$ cat src/rtl/branch_hazard_unit.sv
// Branch/load hazard detection for a pipeline that resolves branches in ID.
// Shadows EX/MEM/WB destination info to drive stalls, operand forwarding selects and IF flush.
module branch_hazard_unit #(
  parameter int unsigned CNT_W  = 16,
  parameter logic [5:0]  BEQ_OP = 6'b000100,
  parameter logic [5:0]  BNE_OP = 6'b000101
) (
  input  logic             clock,
  input  logic             reset_n,
  input  logic             id_valid,
  input  logic [5:0]       id_op,
  input  logic [4:0]       id_rs,
  input  logic [4:0]       id_rt,
  input  logic [4:0]       id_dst,
  input  logic             id_regwrite,
  input  logic             id_memread,
  input  logic             takebranch,
  output logic [1:0]       fa,
  output logic [1:0]       fb,
  output logic             stall,
  output logic             ifid_flush,
  output logic [CNT_W-1:0] stall_count,
  output logic [CNT_W-1:0] branch_count
);

  typedef struct packed {
    logic       valid;
    logic [4:0] dst;
    logic       regwrite;
    logic       memread;
  } stage_t;

  localparam logic [1:0] SEL_RF  = 2'b00;
  localparam logic [1:0] SEL_WB  = 2'b01;
  localparam logic [1:0] SEL_MEM = 2'b10;

  stage_t ex_q, mem_q, wb_q, ex_d;
  logic [CNT_W-1:0] stall_count_q, stall_count_d;
  logic [CNT_W-1:0] branch_count_q, branch_count_d;

  // Register 0 is hardwired, so a write to it never creates a dependency.
  function automatic logic writes(input stage_t s, input logic [4:0] r);
    return s.valid && s.regwrite && (s.dst == r) && (r != 5'd0);
  endfunction

  logic is_branch;
  logic ex_rs, ex_rt, mem_rs, mem_rt, wb_rs, wb_rt;

  always_comb begin
    is_branch = id_valid && ((id_op == BEQ_OP) || (id_op == BNE_OP));
    ex_rs     = writes(ex_q,  id_rs);
    ex_rt     = writes(ex_q,  id_rt);
    mem_rs    = writes(mem_q, id_rs);
    mem_rt    = writes(mem_q, id_rt);
    wb_rs     = writes(wb_q,  id_rs);
    wb_rt     = writes(wb_q,  id_rt);
  end

  always_comb begin
    // NOTE: every output of this block gets a default first so no path leaves it unassigned (no latch).
    stall = 1'b0;
    fa    = SEL_RF;
    fb    = SEL_RF;
    if (is_branch) begin
      // A branch compares in ID, so even an ALU result still in EX is too late.
      stall = ex_rs || ex_rt || (mem_q.memread && (mem_rs || mem_rt));
    end else if (id_valid) begin
      stall = ex_q.memread && (ex_rs || ex_rt);
    end

    if (is_branch && !stall) begin
      if (mem_rs && !mem_q.memread) fa = SEL_MEM;
      else if (wb_rs)               fa = SEL_WB;
      if (mem_rt && !mem_q.memread) fb = SEL_MEM;
      else if (wb_rt)               fb = SEL_WB;
    end
  end

  assign ifid_flush = takebranch && !stall;

  always_comb begin
    ex_d = '0;
    if (id_valid && !stall) begin
      ex_d.valid    = 1'b1;
      ex_d.dst      = id_dst;
      ex_d.regwrite = id_regwrite;
      ex_d.memread  = id_memread;
    end

    stall_count_d  = stall_count_q;
    branch_count_d = branch_count_q;
    if (stall && (stall_count_q != '1))
      stall_count_d = stall_count_q + CNT_W'(1);
    if (is_branch && !stall && (branch_count_q != '1))
      branch_count_d = branch_count_q + CNT_W'(1);
  end

  always_ff @(posedge clock or negedge reset_n) begin
    if (!reset_n) begin
      ex_q           <= '0;
      mem_q          <= '0;
      wb_q           <= '0;
      stall_count_q  <= '0;
      branch_count_q <= '0;
    end else begin
      // NOTE: non-blocking assignments let every stage sample its predecessor's old value on the same edge.
      ex_q           <= ex_d;
      mem_q          <= ex_q;
      wb_q           <= mem_q;
      stall_count_q  <= stall_count_d;
      branch_count_q <= branch_count_d;
    end
  end

  assign stall_count  = stall_count_q;
  assign branch_count = branch_count_q;

endmodule

$ cat config.mk
export PLATFORM = ihp-sg13g2
export DESIGN_NAME = branch_hazard_unit
export DESIGN_NICKNAME = d
export VERILOG_FILES = /design/src/rtl/branch_hazard_unit.sv
export SDC_FILE = /design/constraint.sdc
export NUM_CORES = 1
export LEC_CHECK = 0
export BUFFER_PORTS_ARGS = -buffer_cell sg13g2_buf_2
export CAP_MARGIN = 5
export CORE_UTILIZATION = 55
export DETAILED_ROUTE_END_ITERATION = 6
export HOLD_SLACK_MARGIN = 0.1
export PLACE_DENSITY = 0.91
export SLEW_MARGIN = 10
export SYNTH_ARGS = -nofsm -noshare
export SYNTH_HDL_FRONTEND = slang
export SYNTH_SLANG_ARGS = --single-unit
$ cat constraint.sdc
create_clock -name clock -period 2.01 [get_ports clock]
set_input_delay 0.201 -clock clock [delete_from_list [all_inputs] [get_ports clock]]
set_output_delay 0.201 -clock clock [all_outputs]
set_load 0.01 [all_outputs]
Word level (Yosys, flattened, before mapping). Index checks and enable logic that the tools add are counted.

Register bits after elaboration: 55. Bits in latches: 0. Memory bits (writable): 0. ROM bits: 0. Bits of input ports: 27. Output and inout bits: 38. Word-level logic and storage cells: 67. Memories kept: 0.

Add/sub/neg operators: 2. $mul: 0. Divide/modulo/power cells: 0. Magnitude comparators: 0. Equality and inequality tests: 10. Shift operators: 0. Muxes and demuxes: 9. Bitwise logic cells: 0. Reductions and logical operators: 33.

Operators with widths (number): $add A16 B1 Y16 const B (2); $ne A16 B16 Y1 const B (2); $eq A5 B5 Y1 (6); $logic_and A1 B1 Y1 (25); $eq A6 B3 Y1 const B (2); $reduce_bool A5 Y1 (2); $mux W2 (4); $mux W8 (1); $logic_or A1 B1 Y1 (4); $mux W1 (4); $logic_not A1 Y1 (2).

Depth between registers and ports, before layout. Gate-level depths: netlist of run 1.

Word-level depth: 10. Gate-level depth with buffers: 9. Mapped depth without buffers: 7.

Worst setup path after synthesis of run 1. Ideal clock, no wire load.

Path type: in2out. Start: input id_rs[1]. End: output fa[0]. Arrival time: 1.142 ns. Required time: 1.809 ns. Setup slack: 0.667 ns. Stages on the path: 8. Path buffers: 1. Cell sequence: nor4_2 > a221oi_1 > a22oi_1 > nand3b_1 > and2_1 > buf_8 > nand4_1 > nor2_1.

Cells in the longest elaborated chain, start to end: 10. Elaborated cells on any way between the ends: 23. Classes of those cells: eq/ne: 3; mux: 5; reduce/logical: 15.

RTL lines: start, declared (line 12) `input logic [4:0] id_rs,`; $eq A5 B5 Y1 (line 43) `return s.valid && s.regwrite && (s.dst == r) && (r != 5'd0);`; $logic_and A1 B1 Y1 (2 in a row) (line 43); $logic_or A1 B1 Y1, on equally long branches (line 66, 68); $logic_and A1 B1 Y1, on equally long branches (line 68, 66); $mux W1 or $logic_or A1 B1 Y1 (tied branches) (line 67, 66); $mux W1 (line 64) `if (is_branch) begin`; $logic_not A1 Y1 (line 71) `if (is_branch && !stall) begin`; $logic_and A1 B1 Y1 (line 71); $mux W2 (*) (line 71); end, declared (line 18) `output logic [1:0] fa,`.

Every way passes the cells marked *; elsewhere a longest branch is shown, timed or not.

Final worst setup path of run 1.
Start: input id_rs[2]. End: output fa[0].

The elaborated chain is that of the path after synthesis.

==> results of run 1 <==
-- worst max-delay path by stage --
stage | cells after the start | to | from | slack [ns]
2_1_floorplan | 8 | fa[0] | id_rs[1] | 0.67
3_3_place_gp | 9 | stall_count[3] | id_rs[1] | 0.32
3_5_place_dp | 9 | branch_count[5] | id_rs[2] | 0.22
4_1_cts | 9 | fa[0] | id_rs[2] | 0.32
5_1_grt | 9 | fa[0] | id_rs[2] | 0.18
6_report | 9 | fa[0] | id_rs[2] | 0.33
-- placed cells by master, fill, tap and decap left out, drive strengths merged --
cell type	Yosys	routed
or4	1	1
dfrbpq	55	55
nor2b	1	1
a21oi	3	3
nor3	12	12
nand4	12	12
and2	14	14
and3	4	4
nand2b	5	5
buf	5	84
and4	2	2
nand2	19	19
nor4	6	6
mux2	2	2
nand3b	5	5
xnor2	27	27
or2	4	4
nor2	8	8
dlygate4sd3	0	3
a221oi	4	4
nand3	13	13
o21ai	3	3
xor2	25	25
inv	14	15
a22oi	3	3
-- power groups by stage --
stage                     sequential [mW]  combinational [mW]  clock [mW]
final                                1.54               0.142       0.387
after global routing                 1.54               0.157       0.429
after CTS                            1.54               0.140       0.394
after detailed placement             1.56               0.139           0
after global placement               1.55               0.133           0
after floorplan                      1.56              0.0632           0
-- stage by stage --
step           worst slack [ns]  hold WS (ns)  cell area, um2   util  std cells
2_1_floorplan             0.667         0.193            4900      -        247
3_3_place_gp              0.318         0.194            5460  0.640        317
3_5_place_dp              0.223         0.195            5460  0.640        317
4_1_cts                   0.323         0.105            5600  0.656        327
5_1_grt                   0.183         0.100            5650  0.662        330
6_report                  0.328         0.118            5650  0.662        330
-- logic make-up after synthesis --
group | synth area share
buffers and inverters | 0.0359
AO/OA/AOI/OAI | 0.0307
XOR/XNOR | 0.154
flip-flops | 0.550
multiplexers | 0.00740
AND/OR/NAND/NOR | 0.222
-- layout make-up --
type | count | area (um2)
Timing Repair Buffer | 78 | 709
Inverter | 14 | 76.2
Clock buffer | 9 | 131
Fill cell | 394 | 2890
Clock inverter | 1 | 5.44
Multi-Input combinational cell | 173 | 2030
Sequential cell | 55 | 2690
-- routing by layer --
metal   wire (um)  vias up
Metal3       3260       21
Metal5          0        -
Metal4        118        0
Metal1          -     1050
Metal2       5070      839
-- timing repair --
| item | CTS | global route |
|---|---|---|
| resized for setup | 0 | 0 |
| setup buffers | 0 | 0 |
| hold endpoints to repair | 0 | 3 |
| hold buffers | 0 | 3 |
-- state kept, by name, indices dropped and copies added, names as in the netlist --
signal,flops
wb_q,7
mem_q,8
ex_q,8
stall_count,16
branch_count,16
==> impl_results.md, run 1 <==
- Vias in the first global route: 1,983
- Period utilization: 0.837
- Yosys top cell area share: 0.550
- Crit path max-delay family: simple AND/OR/NAND/NOR gates
- Register area share after synthesis: 0.550
- CP endpoint kind: output pin
- Reg2reg start: mem_q[6]
- CORE AREA: 8530 um2
- Avg Inst Size Synth: 19.8 um2
- # rows: 24
- Die height: 129 um
- Final #Nets: 358
- Post-route DRC: 0
- TritonCTS clock tree: built
- Total global routing overflow: 0
- Starting Density: 0.574
- Hold Fails Final Rpt: 0
- GR Util Metal2: 0.196
- Final Skew: 0.00910 ns
- Pleak: 214 nW
- CP required: 1.81 ns
- YS warnings: 1
- CP Launch Type: input pin
- Slew headroom: 0.888
- Post-Syn Area: 4900 um2
- Final slew viol count: 0
- Drt initial violations: 104
- Final wirelength: 8450 um
- R2R setup slack: 0.37 ns
- Worst-path fanout max: 5
- Worst-Skew Late Latency: 0.23 ns
- GR Util Metal3: 0.0976
- Die X: 129 um
- Max-fanout violation count: 0
- Cells along the critical path: buf_2, nor4_2, a221oi_1, a22oi_1, nand3b_1, and2_1, nand4_1, nor2_1, buf_2
- Hold path endpoint: ex_q[4]
- TritonCTS Sinks: 55
- Switching Fraction: 0.156
- Area grow syn2layout: 15.2%
- CTS H-tree lvls: 3
- Antenna-violating nets left: 0
- Die area: 16,700 um2
- Total GRT Usage: 0.0705
- Setup_tns: 0 ns
- Post-DP HPWL: 6810 um
- Main synth FF type: dfrbpq_1
- ANT cells: 0
- CP Class: input pin to output pin
- P_sw: 0.323 mW
- FF-to-FF path depth: 8
- Post-synth top area cell: dfrbpq_1
- Tap cell count: 0
- CP peak stage delay: 0.24 ns
- Post-route minimum period: 1.68 ns
- Crit path DAT: 1.48 ns
- Fmax: 0.594 GHz
- Clock Power Share: 0.187
- First-pass GRT wire length: 12,900 um
- Initial antenna violation count: 0
- Routed vias/inst: 5.79
- Port Buffers: 63
- Layout cell share with drive strength beyond 1: 0.264
- Setup violators final: 0
- CP max-delay cell: nor4_2
- Max_cap viols: 0
- Hold Crit Depth: 2
- Internal cell power: 1.74 mW
- Synth cell count leaders: dfrbpq_1 (55), xnor2_1 (27), xor2_1 (25)
- Yosys cell types: 29
- Buf/Inv on CP: 2
- Reg power frac: 0.744
- Routed via count: 1,910
- RePlAce Congestion: 0.512
- Combinational power share: 0.069
- Largest net degree at the start of global routing: 9
- Cell repeated most along the worst path: buf_2
- Hold Crit Class: input pin to flip-flop
- Ports: 65
- HP Start: id_dst[2]
- RSZ-0062 raised after global routing: no
- PwrDens: 366 nW/um2
- Drt pass-1 iters: 4
- Seq cells post-synth: 55
- WL per Instance: 25.6 um
- CTS root buf: buf_4
- Design Power: 2.07 mW
- Num CTS Buffers: 9
- Peak VDD IR: 3.06 mV
- Top-count cell post-synth: dfrbpq_1
- Status: complete, no violations
- FF-to-FF End: stall_count[7]
- Mapped Nets: 274
- Mapped Cells: 247
- Least-Margin Pin Slew: 0.281 ns
- Synth top area cells: dfrbpq_1 (55%), xnor2_1 (8.0%), xor2_1 (7.4%)
- Clock input transition at the sequential cells of the worst setup and hold paths: 0.05 ns
- Metal4 GRT Util: 0
- Grt peak-use layer: Metal2
- Maximum root-to-sink buffer count: 2
No activity file was read; power rests on OpenSTA's default activity.
==> inputs of run 2 (changes only) <==
--- a/config.mk
+++ b/config.mk
@@ -7,10 +7,10 @@
 export LEC_CHECK = 0
 export BUFFER_PORTS_ARGS = -buffer_cell sg13g2_buf_2
 export CAP_MARGIN = 5
-export CORE_UTILIZATION = 55
+export CORE_UTILIZATION = 54
 export DETAILED_ROUTE_END_ITERATION = 6
 export HOLD_SLACK_MARGIN = 0.1
-export PLACE_DENSITY = 0.91
+export PLACE_DENSITY = 0.9
 export SLEW_MARGIN = 10
 export SYNTH_ARGS = -nofsm -noshare
 export SYNTH_HDL_FRONTEND = slang
==> constraint.sdc (replaced) <==
create_clock -name clock -period 1.7 [get_ports clock]
set_input_delay 0.17 -clock clock [delete_from_list [all_inputs] [get_ports clock]]
set_output_delay 0.17 -clock clock [all_outputs]
set_load 0.01 [all_outputs]
==> impl_results.md, run 2 (synthesis results as in run 1) <==
- Max-fanout violation count: 0 (unchanged)
- FF-to-FF path depth: 8 (unchanged)
- Pleak: 213 nW (-0.58%)
- Antenna-violating nets left: 0 (unchanged)
- Worst-path fanout max: 4 (-1)
- CP endpoint kind: output pin
- R2R setup slack: 0.17 ns (-0.20 ns)
- CP peak stage delay: 0.21 ns (-0.03 ns)
- Setup_tns: 0 ns (unchanged)
- Slew headroom: 0.904 (+0.0162)
- Final wirelength: 8050 um (-4.7%)
- Final slew viol count: 0 (unchanged)
- FF/Latch Area: 2690 um2 (unchanged)
- Tap cell count: 0 (unchanged)
- Most frequent cells in the layout: buf_2 (63), dfrbpq_1 (55), xnor2_1 (27)
- Worst path depth: 8 (-1)
- GR Util Metal3: 0.0983 (+0.000771)
- Multi-input gate area: 2040 um2 (+0.45%)
- Least-Margin Pin Slew: 0.240 ns (-0.0407 ns)
- Fmax: 0.633 GHz
- Layout fillers: 386 (-2.0%)
- Starting Density: 0.571 (-0.00292)
- Commonest non-fill, non-tap cell in the layout: buf_2
- Die height: 130 um (+0.67%)
- Crit path DAT: 1.41 ns (-0.07 ns)
- CTS H-tree lvls: 3 (unchanged)
- Metal4 wire length: 115 um (-2.5%)
- Worst-Skew Late Latency: 0.23 ns (about the same)
- Post-route setup slack: 0.120 ns (-0.208 ns)
- Post-DP HPWL: 6450 um (-5.2%)
- Total GRT Usage: 0.0679 (-0.00266)
- ANT cells: 0 (unchanged)
- Ports: 65 (unchanged)
- Hold Fails Final Rpt: 0 (unchanged)
- RSZ-0062 raised after global routing: yes
- Cells along the critical path: xor2_1, nor4_2, a22oi_1, nand3b_1, and2_2, nand2_1, nor3_1, buf_2
- Reg2reg start: mem_q[4]
- Max_cap viols: 0 (unchanged)
- Die area: 17,000 um2 (+1.3%)
- CTS root buf: buf_4
- Setup violators final: 0 (unchanged)
- Port Buffers: 63 (unchanged)
- Routed vias/inst: 5.77 (-0.35%)
- Routed via count: 1,961 (+2.7%)
- Area grow syn2layout: 17.6%
- Placed cell areas: 5490 um2 (+0.50%)
- PwrDens: 423 nW/um2 (+16%)
- DRT Metal2 WL: 4610 um (-9.1%)
- Status: complete, no violations
- Drt pass-1 iters: 4 (unchanged)
- Period utilization: 0.930
- Clock input transition at the sequential cells of the worst setup and hold paths: 0.05 ns (about the same)
- Grt peak-use layer: Metal2
- Post-route minimum period: 1.58 ns
- CP max-delay cell: dfrbpq_1
- Total global routing overflow: 0 (unchanged)
- Die X: 130 um (+0.67%)
- Vias in the first global route: 2,072 (+4.5%)
- TritonCTS clock tree: built
- Final instance area: 5760 um2 (+2.1%)
- TritonCTS Sinks: 55 (unchanged)
- Peak VDD IR: 2.28 mV (-26%)
- Metal4 GRT Util: 0 (unchanged)
- RePlAce Congestion: 0.498 (-2.8%)
- CP Launch Type: flip-flop
- Final Skew: 0.00438 ns (-0.00472 ns)
- # rows: 24 (unchanged)
- First-pass GRT wire length: 13,100 um (+1.1%)
- Crit path max-delay family: simple AND/OR/NAND/NOR gates
- Hold Crit Class: input pin to async pin
- Pre-CTS setup slack: 0.0744 ns (-0.149 ns)
- Num CTS Buffers: 9 (unchanged)
- CP Class: flip-flop to output pin
- Largest net degree at the start of global routing: 9 (unchanged)
- GR Util Metal2: 0.184 (-0.0123)
- Drt initial violations: 128 (+23%)
- Layout cell share with drive strength beyond 1: 0.259 (-0.00481)
- Metal3 wire length: 3320 um (+1.9%)
- Post-route DRC: 0 (unchanged)
- FF-to-FF End: stall_count[3]
- Initial antenna violation count: 0 (unchanged)
- Buf/Inv on CP: 1 (-1)
- CP required: 1.53 ns (-0.28 ns)
- CORE AREA: 8580 um2 (+0.51%)
- WL per Instance: 23.7 um (-7.5%)
- Final #Nets: 368 (+2.8%)
- Maximum root-to-sink buffer count: 2 (unchanged)
[run 2: worst max path at each step]
stage / startpoint / endpoint / slack [ns]
3_5_place_dp: id_rs[1] / branch_count[7] / 0.07
6_report: mem_q[4] / fa[1] / 0.12
3_3_place_gp: id_rs[1] / stall_count[3] / 0.12
2_1_floorplan: stall_count[1] / stall_count[2] / 0.38
4_1_cts: ex_q[5] / fb[0] / 0.11
5_1_grt: mem_q[5] / fa[1] / -0.07
[run 2: area by class of cell]
type,count,area share
clock buffer,9,0.0227
multi-input combinational,173,0.354
inverter,14,0.0132
timing repair buffer,88,0.142
sequential,55,0.467
clock inverter,1,0.000944
[run 2: stage by stage]
stage | power [mW] | instances | util | hold WS, ns
final | 2.44 | 340 | 0.672 | 0.163
after global routing | 2.52 | 340 | 0.672 | 0.145
after CTS | 2.45 | 338 | 0.669 | 0.160
after detailed placement | 2.00 | 321 | 0.640 | 0.196
after global placement | 2.00 | 321 | 0.640 | 0.195
after floorplan | 1.91 | 247 | - | 0.193
[run 2: what timing repair did]
item,4_1_cts,5_1_grt
hold buffers,7,0
endpoints found under the hold margin,7,0
resized for setup,0,2
setup buffers,0,2
endpoints found under the setup margin,0,4
[run 2: power by group]
part | switching (mW) | internal (mW) | total (mW)
registers | 0.0344 | 1.78 | 1.82
clock network | 0.251 | 0.197 | 0.448
logic | 0.0844 | 0.0866 | 0.171
total | 0.370 | 2.07 | 2.44
[run 2: routing by layer]
layer / up-vias / part of all wire
Metal2: 858 / 0.57
Metal1: 1074 / -
Metal5: - / 0
Metal3: 29 / 0.41
Metal4: 0 / 0.014
